==> config.mk <==
export PLATFORM = ihp-sg13g2
export DESIGN_NAME = div_share_sched
export DESIGN_NICKNAME = d
export VERILOG_FILES = /design/src/rtl/div_share_sched.sv
export SDC_FILE = /design/constraint.sdc
export NUM_CORES = 1
export LEC_CHECK = 0
export ABC_AREA = 1
export BUFFER_PORTS_ARGS = -buffer_cell sg13g2_buf_2
export CAP_MARGIN = 20
export CORE_UTILIZATION = 50
export DETAILED_ROUTE_END_ITERATION = 16
export GPL_ROUTABILITY_DRIVEN = 0
export PLACE_DENSITY = 0.91
export SLEW_MARGIN = 20
export SYNTH_ARGS = -nofsm -noshare
export SYNTH_HDL_FRONTEND = slang
export SYNTH_SLANG_ARGS = --single-unit
==> constraint.sdc <==
create_clock -name clk -period 2.19 [get_ports clk]
set_input_delay 0 -clock clk [delete_from_list [all_inputs] [get_ports clk]]
set_output_delay 0 -clock clk [all_outputs]
set_load 0.01 [all_outputs]
==> src/rtl/div_share_sched.sv <==
// Round-robin scheduler sharing one pipelined divider core between NREQ requesters.
// A tag/valid delay line tracks each issued operation so the result returns to its requester.
module div_share_sched #(
    parameter int  NREQ    = 4,
    parameter int  W       = 16,
    parameter int  DIV_LAT = 20,
    localparam int TAGW    = (NREQ > 1) ? $clog2(NREQ) : 1
) (
    input  logic              clk,
    input  logic              rst,
    input  logic [NREQ-1:0]   req_valid,
    output logic [NREQ-1:0]   req_ready,
    input  logic [NREQ*W-1:0] req_dividend,
    input  logic [NREQ*W-1:0] req_divisor,
    output logic [W-1:0]      div_dividend,
    output logic [W-1:0]      div_divisor,
    input  logic              div_rfd,
    input  logic [W-1:0]      div_quotient,
    input  logic [W-1:0]      div_remainder,
    output logic [NREQ-1:0]   rsp_valid,
    output logic [W-1:0]      rsp_quotient,
    output logic [W-1:0]      rsp_remainder,
    output logic              rsp_dbz,
    output logic              busy
);

    logic [TAGW-1:0] r_rr_ptr;
    logic [W-1:0]    r_div_dividend;
    logic [W-1:0]    r_div_divisor;
    logic [NREQ-1:0] r_rsp_valid;
    logic [W-1:0]    r_rsp_quotient;
    logic [W-1:0]    r_rsp_remainder;
    logic            r_rsp_dbz;

    // Stage 0 lines up with the core operand registers, stage DIV_LAT with the core outputs.
    logic [DIV_LAT:0] r_dl_vld;
    logic [TAGW-1:0]  r_dl_tag [0:DIV_LAT];
    logic             r_dl_dbz [0:DIV_LAT];

    logic            w_gnt_vld;
    logic [TAGW-1:0] w_gnt_idx;
    logic [TAGW:0]   w_sum;
    logic            w_accept;
    logic [NREQ-1:0] w_ready;
    logic [W-1:0]    w_op_dvd;
    logic [W-1:0]    w_op_dvs;
    logic [TAGW-1:0] w_next_ptr;
    logic [NREQ-1:0] w_rsp_onehot;

    // Round-robin search from r_rr_ptr; descending loop so the nearest valid requester wins.
    always_comb begin
        w_gnt_vld = 1'b0;
        w_gnt_idx = {TAGW{1'b0}};
        w_sum     = {(TAGW+1){1'b0}};
        for (int k = NREQ - 1; k >= 0; k--) begin
            w_sum = {1'b0, r_rr_ptr} + (TAGW+1)'(k);
            w_sum = (w_sum >= (TAGW+1)'(NREQ)) ? (w_sum - (TAGW+1)'(NREQ)) : w_sum;
            w_gnt_vld = req_valid[w_sum[TAGW-1:0]] ? 1'b1 : w_gnt_vld;
            w_gnt_idx = req_valid[w_sum[TAGW-1:0]] ? w_sum[TAGW-1:0] : w_gnt_idx;
        end
    end

    // Grant qualification and operand selection for the winning requester.
    always_comb begin
        w_accept   = w_gnt_vld & div_rfd & ~rst;
        w_ready    = {NREQ{1'b0}};
        w_op_dvd   = {W{1'b0}};
        w_op_dvs   = {W{1'b0}};
        if (w_accept) begin
            w_ready[w_gnt_idx] = 1'b1;
        end else begin
            w_ready = {NREQ{1'b0}};
        end
        for (int i = 0; i < NREQ; i++) begin
            w_op_dvd = (w_gnt_idx == TAGW'(i)) ? req_dividend[i*W +: W] : w_op_dvd;
            w_op_dvs = (w_gnt_idx == TAGW'(i)) ? req_divisor[i*W +: W]  : w_op_dvs;
        end
        w_next_ptr   = (w_gnt_idx == TAGW'(NREQ - 1)) ? {TAGW{1'b0}} : (w_gnt_idx + TAGW'(1));
        w_rsp_onehot = {{(NREQ-1){1'b0}}, 1'b1} << r_dl_tag[DIV_LAT];
    end

    // Issue registers and round-robin pointer; hold when nothing is accepted.
    always_ff @(posedge clk) begin
        if (rst) begin
            r_rr_ptr       <= {TAGW{1'b0}};
            r_div_dividend <= {W{1'b0}};
            r_div_divisor  <= {W{1'b0}};
        end else if (w_accept) begin
            r_rr_ptr       <= w_next_ptr;
            r_div_dividend <= w_op_dvd;
            r_div_divisor  <= w_op_dvs;
        end else begin
            r_rr_ptr       <= r_rr_ptr;
            r_div_dividend <= r_div_dividend;
            r_div_divisor  <= r_div_divisor;
        end
    end

    // Valid bits shift every cycle because the core pipeline never stalls.
    always_ff @(posedge clk) begin
        if (rst) begin
            r_dl_vld <= {(DIV_LAT+1){1'b0}};
        end else begin
            r_dl_vld <= {r_dl_vld[DIV_LAT-1:0], w_accept};
        end
    end

    // Tag/dbz payload travels alongside the valid bits; it is meaningless when the valid is low.
    always_ff @(posedge clk) begin
        r_dl_tag[0] <= w_gnt_idx;
        r_dl_dbz[0] <= w_accept & (w_op_dvs == {W{1'b0}});
        for (int s = 1; s <= DIV_LAT; s++) begin
            r_dl_tag[s] <= r_dl_tag[s-1];
            r_dl_dbz[s] <= r_dl_dbz[s-1];
        end
    end

    // Response stage; divide-by-zero slots override whatever the core produced.
    always_ff @(posedge clk) begin
        if (rst) begin
            r_rsp_valid     <= {NREQ{1'b0}};
            r_rsp_quotient  <= {W{1'b0}};
            r_rsp_remainder <= {W{1'b0}};
            r_rsp_dbz       <= 1'b0;
        end else if (r_dl_vld[DIV_LAT]) begin
            r_rsp_valid     <= w_rsp_onehot;
            r_rsp_quotient  <= r_dl_dbz[DIV_LAT] ? {W{1'b1}} : div_quotient;
            r_rsp_remainder <= r_dl_dbz[DIV_LAT] ? {W{1'b0}} : div_remainder;
            r_rsp_dbz       <= r_dl_dbz[DIV_LAT];
        end else begin
            r_rsp_valid     <= {NREQ{1'b0}};
            r_rsp_quotient  <= r_rsp_quotient;
            r_rsp_remainder <= r_rsp_remainder;
            r_rsp_dbz       <= r_rsp_dbz;
        end
    end

    assign req_ready     = w_ready;
    assign div_dividend  = r_div_dividend;
    assign div_divisor   = r_div_divisor;
    assign rsp_valid     = r_rsp_valid;
    assign rsp_quotient  = r_rsp_quotient;
    assign rsp_remainder = r_rsp_remainder;
    assign rsp_dbz       = r_rsp_dbz;
    assign busy          = (|r_dl_vld) | (|r_rsp_valid);

endmodule

==> summary.txt, run 1 <==
Setup path
  • Req. time, crit path: around 2.4 ns
  • Critical path's slowest cell: dlygate4sd3_1
  • Crit Path Category: register to register
  • CP arrival: roughly 2.3 ns
  • CP Capture Type: register
  • Crit path cell chain: buf_4 -> xor2_1 -> nand2_2 -> nand2_2 -> nand2_2 -> nand2_2 -> nand2_2 -> nand2_2 -> nor2_2 -> buf_8 -> nand2_2 -> nand2_2 -> dlygate4sd3_1 -> nor2_2 -> nand2_2 -> nor2_2 -> nand3_1 -> nor2b_2
  • WP buf/inv: 3
  • CP startpoint kind: register
  • CP max FO: 8
  • Delay-heaviest family, CP: simple AND/OR/NAND/NOR gates
  • R2r setup slk: approximately 0.089 ns
  • CP peak stage delay: 0.40 ns
  • Cell with the most instances on the worst path: nand2_2

Global routing
  • Global-route usage over all layers: roughly 14%
  • Grt ovf: 0
  • Initial antenna violation count: 2
  • Largest net degree at the start of global routing: 17
  • First-pass GRT wire length: 55500 um
  • Vias in the first global route: around 7000

Yosys
  • Mapped cell area: roughly 12000 um^2
  • Register area share after synthesis: between 60% and 70%
  • Gate Count Post-Synth: 609
  • Synthesized area per cell: 19.6 um^2
  • Area leader, netlist: dfrbpq_1
  • Yosys warns: 3
  • #FFs+latches synth: 155
  • Synth top area share: a little under two thirds
  • Top-count cell post-synth: dfrbpq_1
  • Ys flop type: dfrbpq_1
  • Post-synth cell types: 30
  • Post-synth top cells: 155 x dfrbpq_1, 61 x nand2_2, 54 x nand2_1, 48 x a22oi_1, 40 x inv_1
  • Synth area leaders: dfrbpq_1 63%, nand2_2 5.6%, a22oi_1 4.4%

Run status
  • Violated checks: hold timing, fanout limit
  • Status: finished with violations

Die
  • Die height: between 150 and 200 um
  • Number of tap instances: 0
  • Number of core rows: 40
  • Initial Util: 51.3%
  • Width of the die: approximately 190 um
  • Die Area: ~36000 um^2
  • # IOs: 241
  • Core Region: between 20000 and 25000 um^2

STA
  • Slew @ Worst Pin: between 0.3 and 0.4 ns
  • Min Hold Slack: -0.000440 ns
  • Final setup skew: a little over 0.02 ns
  • Setup ws final: 0.0890 ns
  • Fin crit period: roughly 2.1 ns
  • Slew Limit Fails: 0
  • Pins over their fanout limit: 1
  • Period utilization: a little over nine tenths
  • Slew HR: 86.8%
  • Final hold viol count: 1
  • Final setup violation count: 0
  • Achievable Freq: 0.476 GHz

Cells and area
  • # nets final: between 1000 and 1500
  • Synthesis-to-layout area growth: 61.2%
  • Final Util: 82.8%
  • Layout cell share with drive strength beyond 1: a little under a third

Routing
  • Wire per inst: between 30 and 40 um
  • DRT Wirelength: 38800 um
  • Wire length on Metal4: roughly 5300 um
  • Routed Metal2 length: ~20000 um
  • Residual DRC: 0
  • Post-route antenna net violation count: 0
  • Vias post-DR: between 7000 and 8000
  • Vias/cell: roughly 5.7
  • Detail Route Metal3 WL: ~14000 um
  • Iteration-0 DRC Markers: 729
  • First-pass iteration count of the detailed router: 4

Clock tree
  • Number of CTS-inserted buffers: between 40 and 50
  • Clock root buffer: buf_8
  • Worst-path clk slew: approximately 0.030 ns
  • Clock tree buffer depth: 3
  • Clock tree sinks: 155
  • CTS tree: done
  • CTS H-tree lvls: 5
  • Worst skew pair latency: 0.37 ns

Flow run
  • Number of max-cap violations: 0

Power and ir drop
  • Leak: 458 nW
  • Power per Cell Area: 539 nW/um^2
  • IR Drop Worst-Case VDD: between 7 and 8 mV
  • Final Power: 10.4 mW

Placed design
  • Port Buffer Count: 240
  • Hpwl dp: ~22000 um
  • Setup WS pre-CTS: approximately 0.23 ns

Worst hold path
  • Worst hold path type: input pin to register
==> logic make-up after synthesis <==
| family | Yosys count | synth area share (%) |
|---|---|---|
| AO/OA/AOI/OAI | 138 | 11.8 |
| buffers and inverters | 78 | 6.25 |
| other | 1 | 0.0607 |
| XOR/XNOR | 2 | 0.243 |
| AND/OR/NAND/NOR | 235 | 18.2 |
| flip-flops | 155 | 63.5 |
==> final cells by class <==
| class | count | area, um^2 |
|---|---|---|
| fillers | 739 | 4010 |
| multi-input cells | 375 | 3620 |
| inverters | 43 | 243 |
| diodes | 1 | 5.44 |
| clock buffers | 49 | 1500 |
| repair buffers | 457 | 5170 |
| clock inverters | 5 | 27.2 |
| flip-flops and latches | 155 | 7600 |
| tie cells | 155 | 1120 |
==> worst register-to-register path, stage delays in order (launching register included) <==
cell	delay, ns
dfrbpq_2	0.22
buf_4	0.13
xor2_1	0.16
nand2_2	0.09
nand2_2	0.04
nand2_2	0.07
nand2_2	0.05
nand2_2	0.05
nand2_2	0.07
nor2_2	0.11
buf_8	0.11
nand2_2	0.04
nand2_2	0.06
dlygate4sd3_1	0.40
nor2_2	0.10
nand2_2	0.06
nor2_2	0.06
nand3_1	0.08
nor2b_2	0.05
==> stage by stage <==
step	instances	setup TNS, ns	instance area (um^2)
5_1_grt	1240	-0.0211	19300
2_1_floorplan	763	0	13100
6_report	1240	0	19300
3_3_place_gp	1022	0	15200
4_1_cts	1228	0	19200
3_5_place_dp	1022	0	15200
==> layout by cell type, fill, tap and decap left out, types with 3 or more instances in the layout <==
cell type	synthesis	final
nand3_1	21	21
buf_1	19	56
a22oi_1	48	48
tiehi	1	155
dlygate4sd3_1	0	152
inv_1	40	45
nor2b_1	17	17
nor3_2	3	3
a21o_1	16	16
nor3_1	4	4
buf_16	1	16
nor2_2	25	26
buf_2	1	247
a21oi_1	35	35
buf_8	12	34
dfrbpq_1	155	154
nand2_1	54	54
nor4_1	9	9
o21ai_1	37	37
nand2_2	61	61
nor2_1	35	34
==> repair_timing <==
action / 4_1_cts / 5_1_grt
setup buffers: 0 / 11
setup endpoints to repair: 0 / 13
resized for setup: 0 / 7
hold endpoints to repair: 75 / 0
hold buffers: 152 / 0
==> power by group <==
group	internal [mW]	switching, mW
clock network	2.17	0.981
registers	4.58	0.154
logic	1.08	1.43
total	7.83	2.56
==> layer usage <==
metal	global-route usage, %	part of all wire [%]	up-vias
Metal1	-	-	3265
Metal2	37.3	51	3227
Metal3	17.5	35	522
Metal4	4.97	14	12
Metal5	0	0.036	-
==> state kept, by name, summed over array words and instances (netlist names) <==
signal         flops
rsp_remainder     16
rsp_dbz            1
r_dl_dbz          21
rsp_valid          4
r_rr_ptr           2
r_dl_tag          42
div_dividend      16
rsp_quotient      16
div_divisor       16
r_dl_vld          21
==> final timing paths <==
check                                      start               to  depth (start not counted)
worst min-delay path            req_dividend[32]  div_dividend[0]                          4
worst max register to register       r_rr_ptr[0]   r_dl_dbz[0][0]                         18
worst min register to register    r_dl_tag[2][1]   r_dl_tag[2][3]                          0
worst max-delay path                 r_rr_ptr[0]   r_dl_dbz[0][0]                         18
Power figures use the tool's default switching activity.
==> run 2, diff against run 1 <==
--- a/config.mk
+++ b/config.mk
@@ -8,10 +8,12 @@
 export ABC_AREA = 1
 export BUFFER_PORTS_ARGS = -buffer_cell sg13g2_buf_2
 export CAP_MARGIN = 20
+export CORE_MARGIN = 20
 export CORE_UTILIZATION = 50
 export DETAILED_ROUTE_END_ITERATION = 16
 export GPL_ROUTABILITY_DRIVEN = 0
 export PLACE_DENSITY = 0.91
+export RECOVER_POWER = 25
 export SLEW_MARGIN = 20
 export SYNTH_ARGS = -nofsm -noshare
 export SYNTH_HDL_FRONTEND = slang
==> run 2 against run 1 <==
Against the previous run:
- register-to-register slack worse by 0.03 ns
- clock power about the same
- design area about the same
- sequential power barely moved
- highest routed layer unchanged
- clock skew decreased by 0.015 ns
- combinational power up 2%
- first-iteration DRC count shrank 12%
- routed wire length increased by 0.88%
- largest power group unchanged
- maximum frequency fell by 1.6%
- largest cell class unchanged
- the flow finishes with violations (fanout limit)
- sequential share of layout area is essentially flat
==> summary.txt, run 2 (synthesis results as in run 1) <==
Run status
  • Status: finished with violations (unchanged)
  • Violated checks: fanout limit (was hold timing, fanout limit)

Cells and area
  • Top flop regs: r_dl_tag x42, r_dl_dbz x21, r_dl_vld x21 (unchanged)
  • Biggest register: r_dl_tag (unchanged)
  • Most frequent cells in the layout: 246 x buf_2, 156 x dlygate4sd3_1, 155 x tiehi, 154 x dfrbpq_1, 61 x nand2_2 (was 247 x buf_2, 155 x tiehi, 154 x dfrbpq_1, 152 x dlygate4sd3_1, 61 x nand2_2)
  • Multi-input gate area: 3610 um^2 (was 3620 um^2)
  • Layout cell share with drive strength beyond 1: 32.0% (about the same)
  • Max reg flops: 42 (unchanged)
  • Synthesis-to-layout area growth: 61.1% (was 61.2%)
  • Most common cell after layout, fill and taps aside: buf_2 (unchanged)
  • N_diodes: 0 (was 1)
  • Reg area: 7600 um^2 (unchanged)
  • Final instance area: 19300 um^2 (about the same)
  • # nets final: 1397 (was 1403)
  • FILL cells: 720 (was 739)

Worst hold path
  • Worst hold path type: input pin to register (unchanged)

Setup path
  • CP startpoint kind: register (unchanged)
  • Critical path's slowest cell: dlygate4sd3_1 (unchanged)
  • Crit path cell chain: buf_4 -> nand2_1 -> nand2_1 -> nand2_1 -> or2_1 -> nand2_2 -> nand2_1 -> nand2_2 -> buf_1 -> buf_1 -> nand3_1 -> nand2_1 -> nor2_2 -> o21ai_1 -> dlygate4sd3_1 (was buf_4 -> xor2_1 -> nand2_2 -> nand2_2 -> nand2_2 -> nand2_2 -> nand2_2 -> nand2_2 -> nor2_2 -> buf_8 -> nand2_2 -> nand2_2 -> dlygate4sd3_1 -> nor2_2 -> nand2_2 -> nor2_2 -> nand3_1 -> nor2b_2)
  • Crit Path Category: register to register (unchanged)
  • Cell with the most instances on the worst path: nand2_1 (was nand2_2)
  • Req. time, crit path: 2.43 ns (was 2.42 ns)
  • CP Capture Type: register (unchanged)
  • CP peak stage delay: 0.42 ns (was 0.40 ns)
  • CP max FO: 8 (unchanged)
  • CP arrival: 2.37 ns (was 2.33 ns)

Routing
  • Wire length on Metal4: 4750 um (was 5290 um)
  • First-pass iteration count of the detailed router: 5 (was 4)
  • Residual DRC: 0 (unchanged)
  • Detail Route Metal3 WL: 14200 um (was 13700 um)
  • Wire per inst: 31.7 um (was 31.3 um)
  • Iteration-0 DRC Markers: 643 (was 729)
  • DRT Wirelength: 39100 um (was 38800 um)
  • Post-route antenna net violation count: 0 (unchanged)
  • Vias/cell: 5.73 (was 5.67)
  • Routed Metal2 length: 20100 um (was 19800 um)
  • Vias post-DR: 7061 (was 7026)

Global routing
  • Metal3 usage: 17.5% (about the same)
  • GR Util Metal4: 3.73% (was 4.97%)
  • Initial antenna violation count: 0 (was 2)
  • First-pass GRT wire length: 56500 um (was 55500 um)
  • Metal2 Track Usage GR: 35.7% (was 37.3%)
  • Vias in the first global route: 6998 (was 6971)
  • Grt ovf: 0 (unchanged)
  • Global-route usage over all layers: 13.6% (was 14.2%)
  • Largest net degree at the start of global routing: 17 (unchanged)
  • Layer with the highest usage: Metal2 (unchanged)

Die
  • Initial Util: 51.3% (unchanged)
  • Number of core rows: 40 (unchanged)
  • Core Region: 23300 um^2 (unchanged)
  • Die height: 195 um (was 190 um)
  • Number of tap instances: 0 (unchanged)
  • # IOs: 241 (unchanged)
  • Width of the die: 195 um (was 190 um)
  • Die Area: 37900 um^2 (was 36000 um^2)

Clock tree
  • Worst-path clk slew: 0.03 ns (about the same)
  • CTS tree: done (unchanged)
  • Worst skew pair latency: 0.37 ns (about the same)
  • Clock tree buffer depth: 3 (unchanged)
  • Number of CTS-inserted buffers: 49 (unchanged)
  • CTS H-tree lvls: 5 (unchanged)
  • Clock tree sinks: 155 (unchanged)
  • Clock root buffer: buf_8 (unchanged)

Power and ir drop
  • Leak: 464 nW (was 458 nW)
  • IR Drop Worst-Case VDD: 9.35 mV (was 7.15 mV)
  • Final Power: 10.5 mW (was 10.4 mW)
  • Power per Cell Area: 543 nW/um^2 (was 539 nW/um^2)

STA
  • Slew Limit Fails: 0 (unchanged)
  • Achievable Freq: 0.468 GHz (was 0.476 GHz)
  • Fin crit period: 2.14 ns (was 2.10 ns)
  • Setup TNS: 0 ns (unchanged)
  • Final setup violation count: 0 (unchanged)
  • Unrepaired setup endpoints after global routing: true
  • Period utilization: 97.5% (was 95.9%)
  • Slew HR: 85.4% (was 86.8%)
  • Final setup skew: 0.00620 ns (was 0.0208 ns)
  • Final hold viol count: 0 (was 1)
  • Slew @ Worst Pin: 0.366 ns (was 0.331 ns)
  • Pins over their fanout limit: 1 (unchanged)

Placed design
  • Port Buffer Count: 240 (unchanged)
  • Area after DPL: 15100 um^2 (was 15200 um^2)
  • Hpwl dp: 22100 um (was 21500 um)

Flow run
  • Number of max-cap violations: 0 (unchanged)
## run 2: cell types whose count changed in the layout (fill, tap and decap cells not counted)
cell           change
antennanp          -1
buf_1             -10
buf_2              -1
buf_4              +1
dlygate4sd3_1      +4
nor2_1             +1
nor2_2             -1
## run 2: final timing paths
check | startpoint | endpoint | slack, ns | cells past startpoint
worst max-delay path | r_rr_ptr[0] | div_divisor[7] | 0.05 | 15
worst min-delay path | req_divisor[49] | r_dl_dbz[0][0] | 0.04 | 8
worst max register to register | r_rr_ptr[0] | div_divisor[7] | 0.05 | 15
worst min register to register | r_dl_tag[2][4] | r_dl_tag[2][6] | 0.19 | 0
## run 2: layer usage
metal | part of all wire (%) | up-vias
Metal1 | - | 3249
Metal2 | 51 | 3290
Metal3 | 36 | 514
Metal4 | 12 | 8
Metal5 | 0.028 | -
## run 2: timing repair
item / in CTS / in global routing
resized for setup: 0 / 10
endpoints found under the hold margin: 70 / 0
hold buffers: 156 / 0
setup buffers: 0 / 4
endpoints found under the setup margin: 0 / 17
## run 2: through the flow
| step | util (%) | cells | hold slack [ns] | setup slack (ns) |
|---|---|---|---|---|
| 2_1_floorplan | - | 763 | 0.0994 | 0.729 |
| 3_3_place_gp | 64.9 | 1019 | 0.165 | 0.357 |
| 6_report | 82.7 | 1233 | 0.0428 | 0.0545 |
| 5_1_grt | 82.7 | 1233 | 0.0371 | -0.0449 |
| 3_5_place_dp | 64.9 | 1019 | 0.170 | 0.262 |
| 4_1_cts | 82.4 | 1229 | 0.000623 | 0.0118 |
## run 2: area by class of cell
class,instances,area share [%]
Sequential cell,155,39.4
Timing Repair Buffer,451,26.8
Multi-Input combinational cell,375,18.7
Clock buffer,49,7.80
Tie cell,155,5.84
Inverter,43,1.26
Clock inverter,5,0.141
## run 2: where the power goes
part / internal [mW] / switching [mW]
sequential: 4.58 / 0.152
combinational: 1.15 / 1.42
clock: 2.17 / 0.981
total: 7.90 / 2.55
## run 2: critical path: cells and delay by family (launching register included)
family / cells / cell delay (ns)
flip-flops: 1 / 0.22
AO/OA/AOI/OAI: 1 / 0.13
AND/OR/NAND/NOR: 10 / 0.78
buffers and inverters: 4 / 0.88
==> run 3, diff against run 2 <==
==> constraint.sdc (replaced) <==
create_clock -name clk -period 2.19 [get_ports clk]
set_input_delay 0 -clock clk [delete_from_list [all_inputs] [get_ports clk]]
set_output_delay 0 -clock clk [all_outputs]
set_load 0.02 [all_outputs]
==> run 3 against run 2 <==
Against the previous run:
- the flow still finishes with violations (fanout limit)
- die area stayed put
- via count is 0.25% lower
- clock power hardly changed
- register-to-register slack better by 0.04 ns
- hold slack worse by 0.020 ns
- clock-buffer cell count stayed put
- combinational power is 4% higher
- design area is 0.19% lower
==> summary.txt, run 3 (synthesis results as in run 1) <==
Run status
  • Status: finished with violations (unchanged)
  • Violated checks: fanout limit (unchanged)

Global routing
  • Grt ovf: 0 (unchanged)
  • Vias in the first global route: 6969 (was 6998)
  • First-pass GRT wire length: 55400 um (was 56500 um)
  • Initial antenna violation count: 0 (unchanged)
  • Largest net degree at the start of global routing: 17 (unchanged)
  • Global-route usage over all layers: 13.2% (was 13.6%)

Routing
  • Residual DRC: 0 (unchanged)
  • Wire per inst: 31.2 um (was 31.7 um)
  • First-pass iteration count of the detailed router: 4 (was 5)
  • Post-route antenna net violation count: 0 (unchanged)
  • Vias/cell: 5.71 (was 5.73)
  • DRT Wirelength: 38500 um (was 39100 um)
  • Vias post-DR: 7043 (was 7061)
  • Iteration-0 DRC Markers: 645 (was 643)

Setup path
  • Critical path destination: div_dividend[15] (was div_divisor[7])
  • CP arrival: 2.33 ns (was 2.37 ns)
  • CP max FO: 7 (was 8)
  • R2R Path End: div_dividend[15] (was div_divisor[7])
  • Crit path cell chain: buf_4 -> xor2_1 -> nand2_2 -> nand2_2 -> nand2_2 -> nand3_1 -> nand2_2 -> nor2_2 -> buf_1 -> buf_1 -> a22oi_1 -> dlygate4sd3_1 -> a21oi_1 -> a21o_1 (was buf_4 -> nand2_1 -> nand2_1 -> nand2_1 -> or2_1 -> nand2_2 -> nand2_1 -> nand2_2 -> buf_1 -> buf_1 -> nand3_1 -> nand2_1 -> nor2_2 -> o21ai_1 -> dlygate4sd3_1)
  • Worst R2R Path Depth: 14 (was 15)
  • R2r setup slk: 0.1 ns (was 0.05 ns)
  • CP peak stage delay: 0.41 ns (was 0.42 ns)
  • CP Capture Type: register (unchanged)
  • Req. time, crit path: 2.43 ns (about the same)
  • Cell with the most instances on the worst path: nand2_2 (was nand2_1)
  • CP Launch Point: r_rr_ptr[0] (unchanged)
  • Crit Path Category: register to register (unchanged)
  • CP startpoint kind: register (unchanged)
  • RR Startpoint: r_rr_ptr[0] (unchanged)
  • Critical path's slowest cell: dlygate4sd3_1 (unchanged)

Clock tree
  • CTS H-tree lvls: 5 (unchanged)
  • Clock root buffer: buf_8 (unchanged)
  • Worst-path clk slew: 0.03 ns (about the same)
  • CTS tree: done (unchanged)
  • Number of CTS-inserted buffers: 49 (unchanged)
  • Clock tree sinks: 155 (unchanged)
  • Worst skew pair latency: 0.36 ns (was 0.37 ns)
  • Clock tree buffer depth: 3 (unchanged)

Cells and area
  • Final Util: 82.6% (was 82.7%)
  • Synthesis-to-layout area growth: 60.8% (was 61.1%)
  • N_diodes: 0 (unchanged)
  • Max reg flops: 42 (unchanged)
  • Non-Filler Instances: 1233 (unchanged)
  • Most common cell after layout, fill and taps aside: buf_2 (unchanged)
  • Biggest register: r_dl_tag (unchanged)
  • Most frequent cells in the layout: 246 x buf_2, 155 x tiehi, 154 x dfrbpq_1, 153 x dlygate4sd3_1, 61 x nand2_2 (was 246 x buf_2, 156 x dlygate4sd3_1, 155 x tiehi, 154 x dfrbpq_1, 61 x nand2_2)
  • Layout cell share with drive strength beyond 1: 32.0% (unchanged)
  • FILL cells: 722 (was 720)
  • Top flop regs: r_dl_tag x42, r_dl_dbz x21, r_dl_vld x21 (unchanged)
  • Final instance area: 19200 um^2 (was 19300 um^2)
  • # nets final: 1397 (unchanged)

Die
  • Core Region: 23300 um^2 (unchanged)
  • Die height: 195 um (unchanged)
  • Initial Util: 51.3% (unchanged)
  • # IOs: 241 (unchanged)
  • Number of tap instances: 0 (unchanged)
  • Number of core rows: 40 (unchanged)
  • Width of the die: 195 um (unchanged)
  • Die Area: 37900 um^2 (unchanged)

Power and ir drop
  • Leak: 468 nW (was 464 nW)
  • IR Drop Worst-Case VDD: 7.90 mV (was 9.35 mV)
  • Power per Cell Area: 549 nW/um^2 (was 543 nW/um^2)

STA
  • Final hold viol count: 0 (unchanged)
  • Slew Limit Fails: 0 (unchanged)
  • Min Hold Slack: 0.0230 ns (was 0.0428 ns)
  • Slew @ Worst Pin: 0.270 ns (was 0.366 ns)
  • Slew HR: 89.2% (was 85.4%)
  • Final setup violation count: 0 (unchanged)
  • Period utilization: 95.5% (was 97.5%)
  • Final setup skew: 0.00651 ns (was 0.00620 ns)
  • Pins over their fanout limit: 1 (unchanged)
  • Achievable Freq: 0.478 GHz (was 0.468 GHz)
  • Fin crit period: 2.09 ns (was 2.14 ns)

Placed design
  • Hpwl dp: 21700 um (was 22100 um)
  • Area after DPL: 15100 um^2 (about the same)
  • Port Buffer Count: 240 (unchanged)
  • Dpl cells: 1015 (was 1019)

Worst hold path
  • Depth of the worst hold-timing path: 5 (was 8)
  • Worst hold path type: input pin to register (unchanged)

Flow run
  • Number of max-cap violations: 0 (unchanged)
[run 3: cell count changes in the layout (fill, tap and decap cells not counted), sizes merged]
cell / change
dlygate4sd3: -3
buf: +3
[run 3: repair_timing]
action                                 4_1_cts  5_1_grt
setup endpoints to repair                    0       21
resized for setup                            0        8
setup buffers                                0       11
hold buffers                               153        0
endpoints found under the hold margin       72        0
[run 3: critical path: cells and delay by family, from the launching register on]
| kind | cells | cell delay [ns] |
|---|---|---|
| buffers and inverters | 4 | 0.76 |
| and+or+nand+nor | 6 | 0.55 |
| AOI/OAI and AO/OA | 3 | 0.31 |
| DFF | 1 | 0.21 |
| xor gates and xnor gates | 1 | 0.14 |
[run 3: worst min-delay path by stage]
| stage | startpoint | endpoint | slack, ns |
|---|---|---|---|
| after global placement | div_quotient[14] | rsp_quotient[14] | 0.17 |
| after CTS | req_divisor[61] | div_divisor[13] | 0.001 |
| after floorplan | div_quotient[0] | rsp_quotient[0] | 0.1 |
| after global routing | req_divisor[45] | div_divisor[13] | 0.03 |
| final | req_divisor[61] | div_divisor[13] | 0.02 |
| after detailed placement | div_quotient[15] | rsp_quotient[15] | 0.17 |
[run 3: layer usage]
| metal | GRT usage, % | share of wire (%) | wire length [um] | vias up |
|---|---|---|---|---|
| Metal4 | 2.98 | 11 | 4280 | 2 |
| Metal1 | - | - | - | 3257 |
| Metal5 | 0 | 0.036 | 14 | - |
| Metal3 | 17.2 | 37 | 14200 | 506 |
| Metal2 | 35.1 | 52 | 20000 | 3278 |
[run 3: cell type report]
type                       instances  area [um^2]  share of cell area, %
clock buffer                      49         1500                   7.82
clock inverter                     5         27.2                  0.141
inverter                          43          243                   1.26
multi-input combinational        375         3610                   18.8
sequential                       155         7600                   39.5
tie                              155         1120                   5.85
timing repair buffer             451         5130                   26.7
[run 3: where the power goes]
| part | internal, mW | switching [mW] |
|---|---|---|
| sequential | 4.58 | 0.158 |
| combinational | 1.16 | 1.51 |
| clock | 2.17 | 0.986 |
| total | 7.91 | 2.65 |
[run 3: through the flow]
stage | setup TNS, ns | setup slack, ns | power, mW
after floorplan | 0 | 0.729 | 6.36
after global placement | 0 | 0.348 | 6.70
after detailed placement | 0 | 0.284 | 6.76
after CTS | 0 | 0.0219 | 10.3
after global routing | -0.000345 | -0.000345 | 10.9
final | 0 | 0.0992 | 10.6
